==> config.mk <==
export PLATFORM = ihp-sg13g2
export DESIGN_NAME = load_store_unit
export DESIGN_NICKNAME = d
export VERILOG_FILES = /design/src/rtl/load_store_unit.sv
export SDC_FILE = /design/constraint.sdc
export NUM_CORES = 1
export LEC_CHECK = 0
export ABC_AREA = 1
export BUFFER_PORTS_ARGS = -buffer_cell sg13g2_buf_4
export CAP_MARGIN = 20
export CORE_MARGIN = 20
export CORE_UTILIZATION = 39
export DETAILED_ROUTE_END_ITERATION = 10
export GPL_ROUTABILITY_DRIVEN = 0
export HOLD_SLACK_MARGIN = 0.15
export PLACE_DENSITY = 0.64
export SETUP_SLACK_MARGIN = 0.15
export SYNTH_ARGS = -nofsm -noshare
export SYNTH_HDL_FRONTEND = slang
export SYNTH_SLANG_ARGS = --single-unit
==> constraint.sdc <==
create_clock -name clk -period 2.5 [get_ports clk]
set_input_delay 0.25 -clock clk [delete_from_list [all_inputs] [get_ports clk]]
set_output_delay 0.25 -clock clk [all_outputs]
set_load 0.01 [all_outputs]
==> src/rtl/load_store_unit.sv <==
// Load/store unit sitting between the core's execute/memory stage and the
// data memory port. It takes one load or store per handshake and places the
// data in the correct byte lanes with matching byte enables. It sign- or
// zero-extends load data and rejects illegal or misaligned requests. It then
// waits for the memory acknowledge, with an optional timeout, and returns
// exactly one response per accepted request.
module load_store_unit #(
    parameter int XLEN       = 32,
    parameter int ADDR_WIDTH = 32,
    parameter int TIMEOUT    = 0
) (
    input  logic                  clk,
    input  logic                  rst,
    input  logic                  req_valid,
    output logic                  req_ready,
    input  logic                  req_we,
    input  logic [2:0]            req_funct3,
    input  logic [ADDR_WIDTH-1:0] req_addr,
    input  logic [XLEN-1:0]       req_wdata,
    output logic                  resp_valid,
    output logic [XLEN-1:0]       resp_rdata,
    output logic                  resp_err,
    output logic                  mem_req,
    output logic                  mem_we,
    output logic [ADDR_WIDTH-1:0] mem_addr,
    output logic [XLEN/8-1:0]     mem_be,
    output logic [XLEN-1:0]       mem_wdata,
    input  logic                  mem_ack,
    input  logic [XLEN-1:0]       mem_rdata
);

    localparam int NB    = XLEN / 8;
    localparam int OFF_W = $clog2(NB);
    localparam int CNT_W = (TIMEOUT > 2) ? $clog2(TIMEOUT) : 1;
    localparam logic [CNT_W-1:0] CNT_LAST = (TIMEOUT > 0) ? CNT_W'(TIMEOUT - 1) : '0;

    typedef enum logic [1:0] {IDLE, ACCESS, RESP} state_t;

    // Sizes that do not exist for this XLEN, the reserved code, and the
    // unsigned codes used as stores are all rejected.
    function automatic logic is_illegal(input logic we, input logic [2:0] f3);
        logic bad;
        case (f3)
            3'b011, 3'b110: bad = (XLEN == 32);
            3'b111:         bad = 1'b1;
            default:        bad = 1'b0;
        endcase
        if (we && f3[2]) bad = 1'b1;
        return bad;
    endfunction

    // funct3[1:0] encodes the access size as log2(bytes).
    function automatic logic is_misaligned(input logic [2:0] f3, input logic [2:0] a);
        logic mis;
        case (f3[1:0])
            2'b01:   mis = a[0];
            2'b10:   mis = |a[1:0];
            2'b11:   mis = |a;
            default: mis = 1'b0;
        endcase
        return mis;
    endfunction

    // Byte-enable pattern of an access sitting at lane 0.
    function automatic logic [NB-1:0] size_mask(input logic [1:0] sz);
        logic [7:0] m;
        case (sz)
            2'b00:   m = 8'h01;
            2'b01:   m = 8'h03;
            2'b10:   m = 8'h0F;
            default: m = 8'hFF;
        endcase
        return m[NB-1:0];
    endfunction

    // Expands byte enables into a bit mask over the data word.
    function automatic logic [XLEN-1:0] lane_bits(input logic [NB-1:0] be);
        logic [XLEN-1:0] bits;
        for (int i = 0; i < NB; i++) begin
            bits[8*i +: 8] = {8{be[i]}};
        end
        return bits;
    endfunction

    // Extends right-aligned load data; signed sources go through signed casts.
    function automatic logic [XLEN-1:0] extend(input logic [2:0] f3, input logic [XLEN-1:0] raw);
        logic signed [7:0]  b;
        logic signed [15:0] h;
        logic signed [31:0] w;
        logic [XLEN-1:0]    ext;
        b = raw[7:0];
        h = raw[15:0];
        w = raw[31:0];
        case (f3)
            3'b000:  ext = XLEN'(b);
            3'b001:  ext = XLEN'(h);
            3'b010:  ext = XLEN'(w);
            3'b100:  ext = XLEN'(raw[7:0]);
            3'b101:  ext = XLEN'(raw[15:0]);
            3'b110:  ext = XLEN'(raw[31:0]);
            default: ext = raw;
        endcase
        return ext;
    endfunction

    state_t                  state_q, state_d;
    logic [CNT_W-1:0]        cnt_q, cnt_d;
    logic                    we_q, we_d;
    logic [2:0]              f3_q, f3_d;
    logic [OFF_W-1:0]        off_q, off_d;
    logic                    mem_req_d, mem_we_d;
    logic [ADDR_WIDTH-1:0]   mem_addr_d;
    logic [NB-1:0]           mem_be_d;
    logic [XLEN-1:0]         mem_wdata_d;
    logic                    resp_valid_d, resp_err_d;
    logic [XLEN-1:0]         resp_rdata_d;

    logic [OFF_W-1:0]        req_off;
    logic [NB-1:0]           req_mask;
    logic [NB-1:0]           req_be;
    logic [XLEN-1:0]         req_lanes;
    logic [XLEN-1:0]         load_val;
    logic                    timed_out;

    assign req_ready = (state_q == IDLE);
    assign req_off   = req_addr[OFF_W-1:0];
    assign req_mask  = size_mask(req_funct3[1:0]);
    assign req_be    = req_mask << req_off;
    assign req_lanes = (req_wdata & lane_bits(req_mask)) << {req_off, 3'b000};
    assign load_val  = extend(f3_q, mem_rdata >> {off_q, 3'b000});
    assign timed_out = (TIMEOUT != 0) && (cnt_q == CNT_LAST);

    // Next-state and next-output logic; the memory side is cleared whenever an access ends.
    always_comb begin
        state_d      = state_q;
        cnt_d        = cnt_q;
        we_d         = we_q;
        f3_d         = f3_q;
        off_d        = off_q;
        mem_req_d    = mem_req;
        mem_we_d     = mem_we;
        mem_addr_d   = mem_addr;
        mem_be_d     = mem_be;
        mem_wdata_d  = mem_wdata;
        resp_valid_d = 1'b0;
        resp_rdata_d = '0;
        resp_err_d   = 1'b0;
        case (state_q)
            IDLE: begin
                if (req_valid) begin
                    we_d  = req_we;
                    f3_d  = req_funct3;
                    off_d = req_off;
                    if (is_illegal(req_we, req_funct3) || is_misaligned(req_funct3, req_addr[2:0])) begin
                        state_d      = RESP;
                        resp_valid_d = 1'b1;
                        resp_err_d   = 1'b1;
                    end else begin
                        state_d     = ACCESS;
                        cnt_d       = '0;
                        mem_req_d   = 1'b1;
                        mem_we_d    = req_we;
                        mem_addr_d  = {req_addr[ADDR_WIDTH-1:OFF_W], {OFF_W{1'b0}}};
                        mem_be_d    = req_be;
                        mem_wdata_d = req_we ? req_lanes : '0;
                    end
                end
            end
            ACCESS: begin
                // An acknowledge in the expiry cycle still completes normally.
                if (mem_ack || timed_out) begin
                    state_d      = RESP;
                    resp_valid_d = 1'b1;
                    resp_err_d   = !mem_ack;
                    resp_rdata_d = (mem_ack && !we_q) ? load_val : '0;
                    mem_req_d    = 1'b0;
                    mem_we_d     = 1'b0;
                    mem_addr_d   = '0;
                    mem_be_d     = '0;
                    mem_wdata_d  = '0;
                end else begin
                    cnt_d = cnt_q + CNT_W'(1);
                end
            end
            RESP: begin
                state_d = IDLE;
            end
            default: begin
                state_d = IDLE;
            end
        endcase
    end

    // State, captured request fields and registered outputs.
    always_ff @(posedge clk or posedge rst) begin
        if (rst) begin
            state_q    <= IDLE;
            cnt_q      <= '0;
            we_q       <= 1'b0;
            f3_q       <= 3'b000;
            off_q      <= '0;
            mem_req    <= 1'b0;
            mem_we     <= 1'b0;
            mem_addr   <= '0;
            mem_be     <= '0;
            mem_wdata  <= '0;
            resp_valid <= 1'b0;
            resp_rdata <= '0;
            resp_err   <= 1'b0;
        end else begin
            state_q    <= state_d;
            cnt_q      <= cnt_d;
            we_q       <= we_d;
            f3_q       <= f3_d;
            off_q      <= off_d;
            mem_req    <= mem_req_d;
            mem_we     <= mem_we_d;
            mem_addr   <= mem_addr_d;
            mem_be     <= mem_be_d;
            mem_wdata  <= mem_wdata_d;
            resp_valid <= resp_valid_d;
            resp_rdata <= resp_rdata_d;
            resp_err   <= resp_err_d;
        end
    end

endmodule

==> impl_metrics.tcl, run 1 <==
set metrics [dict create \
    worstSkewPairLatency_ps 300 \
    cts_buffers 17 \
    ys.flop_type "dfrbpq_1" \
    power.switching_mw 1.40 \
    fillers 1552 \
    crit_required_ps 2680 \
    vias 5557 \
    worstPathMaxFanout 8 \
    pin_count 209 \
    clkTransAtPathRegs_ps 30 \
    die_width_um 208 \
    end_kind "flop" \
    hp-class "primary input to flop" \
    cts_max_level 4 \
    core_um2 27200 \
    wirelength_um 27800 \
    synth_cells 763 \
    core.rowCount 43 \
    yosys-top-cells-area "dfrbpq_1 (49%), nand2_1 (16%), nand3_1 (4.8%)" \
    via_per_inst 5.40 \
    slew_headroom_pct 85.5 \
    cts_root_buf "buf_8" \
    wire_per_inst_um 27.0 \
    clkPwrFrac_pct 24.2 \
    port-buffer-count 206 \
    swShare_pct 23.2 \
    synth_warnings 1 \
    ys_ff_latch 110 \
    post-cts-setup-buffers 0 \
    yosys.cell_types.count 24 \
    drc 0 \
    setup_viol 0 \
    hold_viol 0 \
    gr-total-overflow 0 \
    ys_seq_area_share_pct 49.2 \
    drive_gt1_share_pct 26.6 \
    synth_commonest_cells "nand2_1 (236), dfrbpq_1 (110), nor2_1 (60)" \
    internal_power_mw 4.62 \
    diodes 0 \
    period_needed_ps 1730 \
    cts_tree "built" \
    syn-cell-area_um2 10900 \
    first_pass_iters 4 \
    fmax_ghz 0.576 \
    synth.largest_area_cell "dfrbpq_1" \
    tns_ps 0 \
    violations "max-fanout violations" \
    synthMostInstantiatedCell "nand2_1" \
    comb_power_share_pct 24.5 \
    dieArea_um2 43100 \
    p_per_area_nw_per_um2 406 \
    ant_nets 0 \
    drv_slew 0 \
    initialDrtViolationCount 248 \
    power_mw 6.02 \
    tightest_slew_ps 362 \
    initial_core_util_pct 40.3 \
    tap_cells 0 \
    die_y_um 208 \
    grt_max_degree 17 \
    grt.total_usage_pct 8.63 \
    start_kind "primary input" \
    rsz0062_at_grt "no" \
    fanout_violations 1 \
    ir_worst_vdd_mv 8.67 \
    leakage_nw 877 \
    status "finished with violations" \
    power_frac_seq_pct 51.3 \
    area_delta_synth_final_pct 35.3 \
    crit_arrival_ps 1920 \
    syn_area_per_cell_um2 14.3 \
    synth.top_cell.area_share_pct 49.2 \
    fin_crit_sh_pct 69.4 \
    final_nets 1134 \
    clock-sinks 110 \
    post-dp-hpwl_um 23500 \
    finClkSkew_ps 12.3 \
    grt_first_pass_wirelength_um 40900 \
    crit_type "primary input to flop" \
    grt_pass1_vias 5999 \
    maxCapViolCount 0 \
    antenna_found_initial 0 \
    clockBufferDepth 2 \
]
[metrics by stage]
| stage | hold WS [ps] | area, µm² | std cells | worst slack [ps] | utilization (%) |
|---|---|---|---|---|---|
| final | 165 | 14800 | 1030 | 765 | 54.6 |
| after global routing | 159 | 14800 | 1030 | 634 | 54.6 |
| after global placement | 279 | 14000 | 1008 | 814 | 51.6 |
| after detailed placement | 283 | 14000 | 1008 | 743 | 51.6 |
| after CTS | 153 | 14800 | 1030 | 794 | 54.6 |
| after floorplan | 288 | 11000 | 764 | 154 | - |
[power groups by stage]
| stage | Clock [mW] | Combinational [mW] | Sequential, mW |
|---|---|---|---|
| after detailed placement | 0 | 1.49 | 3.11 |
| final | 1.46 | 1.48 | 3.09 |
| after global routing | 1.54 | 1.62 | 3.13 |
| after CTS | 1.48 | 1.50 | 3.10 |
| after floorplan | 0 | 0.709 | 3.15 |
| after global placement | 0 | 1.48 | 3.12 |
[placed cells by master, fill, tap and decap left out, drive strengths merged]
master       Yosys  routed
a21oi           32      32
a22oi            1       1
buf             50     311
dfrbpq         110     110
dlygate4sd3      0       3
inv             42      44
mux2             9       9
nand2          263     263
nand3           58      58
nand4            1       1
nor2            66      66
nor2b           67      67
nor3             8       8
o21ai           54      54
or2              1       1
tielo            1       2
[logic make-up (layout without fill, tap and decap cells)]
kind of cell           count (synthesis)  in the layout  synth area share (%)
AO/OA/AOI/OAI                         87             87                  7.28
buffers and inverters                 92            358                  7.53
flip-flops                           110            110                  49.2
multiplexers                           9              9                  1.49
other                                  1              2                0.0663
AND/OR/NAND/NOR                      464            464                  34.4
[area by class of cell]
| type | instances | area, µm² | area share (%) |
|---|---|---|---|
| Sequential cell | 110 | 5390 | 36.4 |
| Clock inverter | 2 | 10.9 | 0.0735 |
| Multi-Input combinational cell | 560 | 4730 | 31.9 |
| Clock buffer | 17 | 749 | 5.06 |
| Inverter | 42 | 245 | 1.65 |
| Timing Repair Buffer | 297 | 3680 | 24.8 |
| Tie cell | 2 | 14.5 | 0.0980 |
[metal layers]
layer,part of all wire (%),global-route usage (%),routed length [µm]
Metal4,2.7,0,750
Metal3,43,13.5,12000
Metal5,0,0,0
Metal2,54,22.0,15000
[worst max-delay path, cell delays in order]
cell           delay, ps
dlygate4sd3_1        380
buf_4                110
nand2_1              100
nand2_2               60
buf_1                170
buf_1                150
buf_1                160
buf_1                170
buf_1                190
nand3_1              110
nand2_1               50
[flip-flops by register name (all words and copies together) (netlist names), 2 cells and up]
signal,cells
off_q,2
f3_q,3
mem_addr,30
mem_wdata,32
state_q,2
mem_be,4
resp_rdata,32
[final timing paths]
path	from	end	slack, ps	depth (start not counted)
worst max-delay path	mem_ack	mem_addr[8]	770	11
worst min-delay path	req_we	we_q	160	2
worst max register to register	state_q[0]	mem_addr[8]	790	11
worst min register to register	mem_wdata[4]	mem_wdata[4]	290	2
max in group asynchronous	rst	mem_req	1490	5
min in group asynchronous	rst	state_q[1]	430	3
[timing repair]
action                                 in CTS  in global routing
setup endpoints to repair                   0                  0
endpoints found under the hold margin       3                  0
resized for setup                           0                  0
hold buffers                                3                  0
Note: power is estimated with default switching activity, not from simulation.
==> inputs of run 2 (changes only) <==
Settings changed: PLACE_DENSITY 0.64 to 0.62.
Clock period 2.5 ns to 1.75 ns, I/O delays scaled along.
==> run 2 against run 1 <==
Effect of this change: the run still ends with max-fanout violations unresolved; register-to-register slack worse by 470 ps; worst setup slack worse by 460 ps; global-route usage is 0.18 points higher; largest cell class unchanged; highest routed layer is now Metal5.
==> impl_metrics.tcl, run 2 (synthesized netlist as in run 1, its figures left out) <==
set metrics [dict create \
    cts_tree "built" \
    hold_viol 0 \
    crit_type "primary input to flop" \
    p_per_area_nw_per_um2 553 \
    end_kind "flop" \
    die_y_um 208 \
    wl_metal3_um 12100 \
    grt.total_usage_pct 8.81 \
    maxCapViolCount 0 \
    path_cells "dlygate4sd3_1 -> buf_4 -> inv_1 -> nand2_1 -> nand2_1 -> nand2_2 -> nand2_2 -> buf_1 -> buf_1 -> buf_1 -> nand3_1 -> nand2_1" \
    area_delta_synth_final_pct 43.0 \
    drive_gt1_share_pct 26.1 \
    wl_metal4_um 529 \
    final_cell_mix "nand2_1 (236), buf_4 (207), dfrbpq_1 (110)" \
    power_mw 8.66 \
    critical_path_buf_inv_count 6 \
    r2r_slack_ps 320 \
    finClkSkew_ps 6.41 \
    status "finished with violations" \
    initial_core_util_pct 40.3 \
    fmax_ghz 0.693 \
    worstSkewPairLatency_ps 300 \
    tns_ps 0 \
    top_regs "mem_wdata x32, resp_rdata x32, mem_addr x30" \
    min_to "mem_wdata[6]" \
    clock-sinks 110 \
    dp.cells 1011 \
    post-dp-hpwl_um 23200 \
    tightest_slew_ps 404 \
    wl_metal2_um 15700 \
    final_nets 1185 \
    grt_pass1_vias 6121 \
    grt_first_pass_wirelength_um 41900 \
    drv_slew 0 \
    fin_crit_sh_pct 82.5 \
    ir_worst_vdd_mv 23.2 \
    cts_root_buf "buf_8" \
    r2r-start "state_q[1]" \
    wire_per_inst_um 26.2 \
    regArea_um2 5390 \
    drc 0 \
    whs_path_depth 5 \
    rsz0062_at_grt "no" \
    pin_count 209 \
    clockBufferDepth 2 \
    min_from "req_wdata[6]" \
    grt_max_degree 17 \
    core_um2 27200 \
    multi_input_area_um2 4730 \
    crit_arrival_ps 1620 \
    worstPathMaxFanout 7 \
    reg2regPathDepth 10 \
    period_needed_ps 1440 \
    cts_buffers 17 \
    fin_cells 1081 \
    final_common_cell "nand2_1" \
    slew_headroom_pct 83.9 \
    port-buffer-count 206 \
    clkTransAtPathRegs_ps 30 \
    wirelength_um 28400 \
    via_per_inst 5.39 \
    path_delay_family "buffers and inverters" \
    dieArea_um2 43100 \
    antenna_found_initial 0 \
    fanout_violations 1 \
    vias 5828 \
    max_stage_delay_ps 370 \
    diodes 0 \
    crit_path_top_delay_cell "dlygate4sd3_1" \
    initialDrtViolationCount 232 \
    core.rowCount 43 \
    start_kind "primary input" \
    crit_required_ps 1930 \
    tap_cells 0 \
    r2r_end "mem_wdata[21]" \
    ant_nets 0 \
    violations "max-fanout violations" \
    hp-class "primary input to flop" \
    die_width_um 208 \
    setup_viol 0 \
    gr-total-overflow 0 \
    fillers 1473 \
    leakage_nw 847 \
    cts_max_level 4 \
    first_pass_iters 4 \
]
[run 2: cell types whose count changed in the layout (fill, tap and decap cells not counted)]
cell           previous run  this run
buf_4                   206       207
inv_1                    37        36
buf_1                    87        83
dlygate4sd3_1             3        51
buf_2                     1         6
buf_8                     1         2
inv_2                     6         7
[run 2: final cells by class]
type | instances | area share [%]
Tie cell | 2 | 0.0927
Inverter | 42 | 1.58
Timing Repair Buffer | 348 | 28.9
Clock buffer | 17 | 4.79
Clock inverter | 2 | 0.0695
Multi-Input combinational cell | 560 | 30.2
Sequential cell | 110 | 34.4
[run 2: power by group]
part           internal [mW]  switching, mW  total, mW
Clock                   1.37          0.694       2.07
Sequential              4.19          0.219       4.41
Combinational           1.11           1.07       2.18
Total                   6.67           1.98       8.66
[run 2: what timing repair did]
item / 4_1_cts / 5_1_grt
hold buffers: 51 / 0
setup buffers: 0 / 0
endpoints found under the setup margin: 0 / 7
resized for setup: 0 / 2
hold endpoints to repair: 55 / 0
[run 2: tightest hold or removal path, cell delays in order]
cell and delay (ps):
buf_4 60, nand2_1 40, nor2b_1 30, nand3_1 50
nand2_1 50
[run 2: per-stage QoR]
step / cell area [µm²] / setup WS [ps] / hold slack, ps / util [%]
finish: 15700 / 306 / 160 / 57.7
detailed placement: 14100 / 273 / 281 / 51.8
CTS: 15700 / 270 / 150 / 57.6
floorplan: 11000 / 404 / 257 / -
global placement: 14100 / 355 / 278 / 51.8
global route: 15700 / 159 / 156 / 57.7
[run 2: how the worst max path moves through the flow]
| stage | start | to | cells past startpoint |
|---|---|---|---|
| 2_1_floorplan | rst | f3_q[0] | 1 |
| 3_3_place_gp | state_q[1] | mem_addr[13] | 10 |
| 3_5_place_dp | state_q[1] | mem_addr[21] | 10 |
| 4_1_cts | state_q[1] | mem_addr[21] | 10 |
| 5_1_grt | state_q[0] | mem_wdata[30] | 9 |
| 6_report | req_funct3[1] | mem_addr[6] | 12 |
[run 2: layer usage]
| metal | global-route usage (%) | share of wire [%] |
|---|---|---|
| Metal4 | 0.0833 | 1.9 |
| Metal3 | 13.6 | 43 |
| Metal5 | 0 | 0.067 |
| Metal2 | 22.5 | 55 |
==> inputs of run 3 (changes only) <==
Settings changed: PLACE_DENSITY 0.62 to 0.64.
Clock period 1.75 ns to 1.2 ns, I/O delays scaled along.
==> run 3 against run 2 <==
Effect of this change: the run still ends with max-fanout violations unresolved; non-clock buffer count is 56 higher; wire length grew 5.8%; critical path depth shrank 3; first-iteration DRC count increased by 9.5%; utilization grew 4.8 points; clock skew decreased by 2.7 ps; global-route usage up 0.33 points; worst hold slack gained 3.9 ps; power up 51%; sequential cell count unchanged; combinational power is 67% higher; critical path type unchanged; highest routed layer unchanged.
==> impl_metrics.tcl, run 3 (synthesized netlist as in run 1, its figures left out) <==
set metrics [dict create \
    tightest_slew_ps 368 \
    fillers 1365 \
    violations "max-fanout violations" \
    utilization_pct 62.4 \
    crit_arrival_ps 1210 \
    rsz0062_at_grt "yes" \
    maxCapViolCount 0 \
    top_regs "mem_wdata x32, resp_rdata x32, mem_addr x30" \
    wire_per_inst_um 26.4 \
    period_needed_ps 1030 \
    wirelength_um 30000 \
    ant_nets 0 \
    clkTransAtPathRegs_ps 30 \
    final_cell_mix "nand2_1 (225), buf_4 (215), dfrbpq_1 (107)" \
    crit_type "primary input to flop" \
    initial_core_util_pct 40.3 \
    final_nets 1241 \
    whs_path_depth 7 \
    hp-class "primary input to flop" \
    cts_tree "built" \
    grt.total_usage_pct 9.14 \
    status "finished with violations" \
    clockBufferDepth 2 \
    p_per_area_nw_per_um2 773 \
    area_delta_synth_final_pct 54.9 \
    leakage_nw 803 \
    reg2regPathDepth 10 \
    drc 0 \
    cts_max_level 4 \
    end_kind "flop" \
    whs_ps 163 \
    first_pass_iters 5 \
    start_kind "primary input" \
    ir_worst_vdd_mv 11.0 \
    post-dp-hpwl_um 23400 \
    worstPathMaxFanout 8 \
    core.rowCount 43 \
    die_y_um 208 \
    crit_required_ps 1380 \
    core_um2 27200 \
    finClkSkew_ps 3.66 \
    antenna_found_initial 0 \
    worstSkewPairLatency_ps 300 \
    r2r-start "state_q[1]" \
    dieArea_um2 43100 \
    tns_ps 0 \
    cts_root_buf "buf_8" \
    cts_buffers 17 \
    tap_cells 0 \
    port-buffer-count 206 \
    slew_headroom_pct 85.3 \
    grt_first_pass_wirelength_um 43600 \
    fmax_ghz 0.971 \
    clock-sinks 110 \
    gr-total-overflow 0 \
    drv_slew 0 \
    initialDrtViolationCount 254 \
    min_to "mem_wdata[22]" \
    drive_gt1_share_pct 31.6 \
    vias 6173 \
    r2r_end "mem_wdata[28]" \
    r2r_slack_ps 180 \
    grt_max_degree 17 \
    final_common_cell "nand2_1" \
    diodes 0 \
    via_per_inst 5.43 \
    grt_pass1_vias 6268 \
    fin_crit_sh_pct 85.8 \
    pin_count 209 \
    fanout_violations 1 \
    die_width_um 208 \
    setup_viol 0 \
    min_from "req_wdata[22]" \
    hold_viol 0 \
]
## run 3: changes by cell type in the layout (fill, tap and decap cells not counted), moves of 8 or more
cell,before,now
buf_1,83,57
buf_2,6,25
buf_4,207,215
buf_8,2,25
dlygate4sd3_1,51,82
nand2_1,236,225
nand2_2,27,38
## run 3: area by class of cell
cell class	count	area (µm²)	share of cell area, %
clock buffer	17	749	4.42
clock inverter	2	10.9	0.0642
inverter	42	252	1.49
multi-input combinational	560	4820	28.4
sequential	110	5390	31.8
tie	2	14.5	0.0856
timing repair buffer	404	5710	33.7
## run 3: repair_timing
item,CTS,global route
hold buffers,79,3
setup endpoints to repair,82,98
resized for setup,17,79
setup buffers,0,12
pin swaps,0,10
endpoints found under the hold margin,81,2
## run 3: how the worst max path moves through the flow
| stage | startpoint | end | slack, ps |
|---|---|---|---|
| 2_1_floorplan | state_q[1] | mem_addr[10] | 170 |
| 3_3_place_gp | req_addr[1] | mem_addr[16] | 60 |
| 3_5_place_dp | req_addr[1] | mem_addr[3] | 30 |
| 4_1_cts | state_q[1] | resp_rdata[14] | 140 |
| 5_1_grt | state_q[0] | mem_wdata[28] | 110 |
| 6_report | req_we | mem_wdata[22] | 170 |
## run 3: where the power goes
part           switching (mW)  internal [mW]
Combinational            1.68           1.96
Clock                    1.00           2.00
Sequential              0.331           6.12
Total                    3.02           10.1
## run 3: layer usage
layer | up-vias | wire (µm) | GRT usage, %
Metal1 | 3241 | - | -
Metal2 | 2771 | 16400 | 23.8
Metal3 | 157 | 12400 | 13.9
Metal4 | 4 | 1120 | 0
Metal5 | - | 31 | 0
## run 3: critical path, stage by stage
cell and delay, ps:
buf_4 70, dlygate4sd3_1 390, nand2_2 90, nor2_2 100
inv_4 60, buf_1 150, a21oi_1 130, nand2_2 70
nand2_1 30
## run 3: per-stage QoR
step / std cells / setup slack [ps] / instance area (µm²) / power [mW]
2_1_floorplan: 764 / 165 / 11000 / 8.02
3_3_place_gp: 1023 / 58.4 / 14300 / 9.65
3_5_place_dp: 1024 / 33.7 / 14300 / 9.67
4_1_cts: 1122 / 140 / 16400 / 12.9
5_1_grt: 1137 / 109 / 17000 / 13.7
6_report: 1137 / 170 / 17000 / 13.1
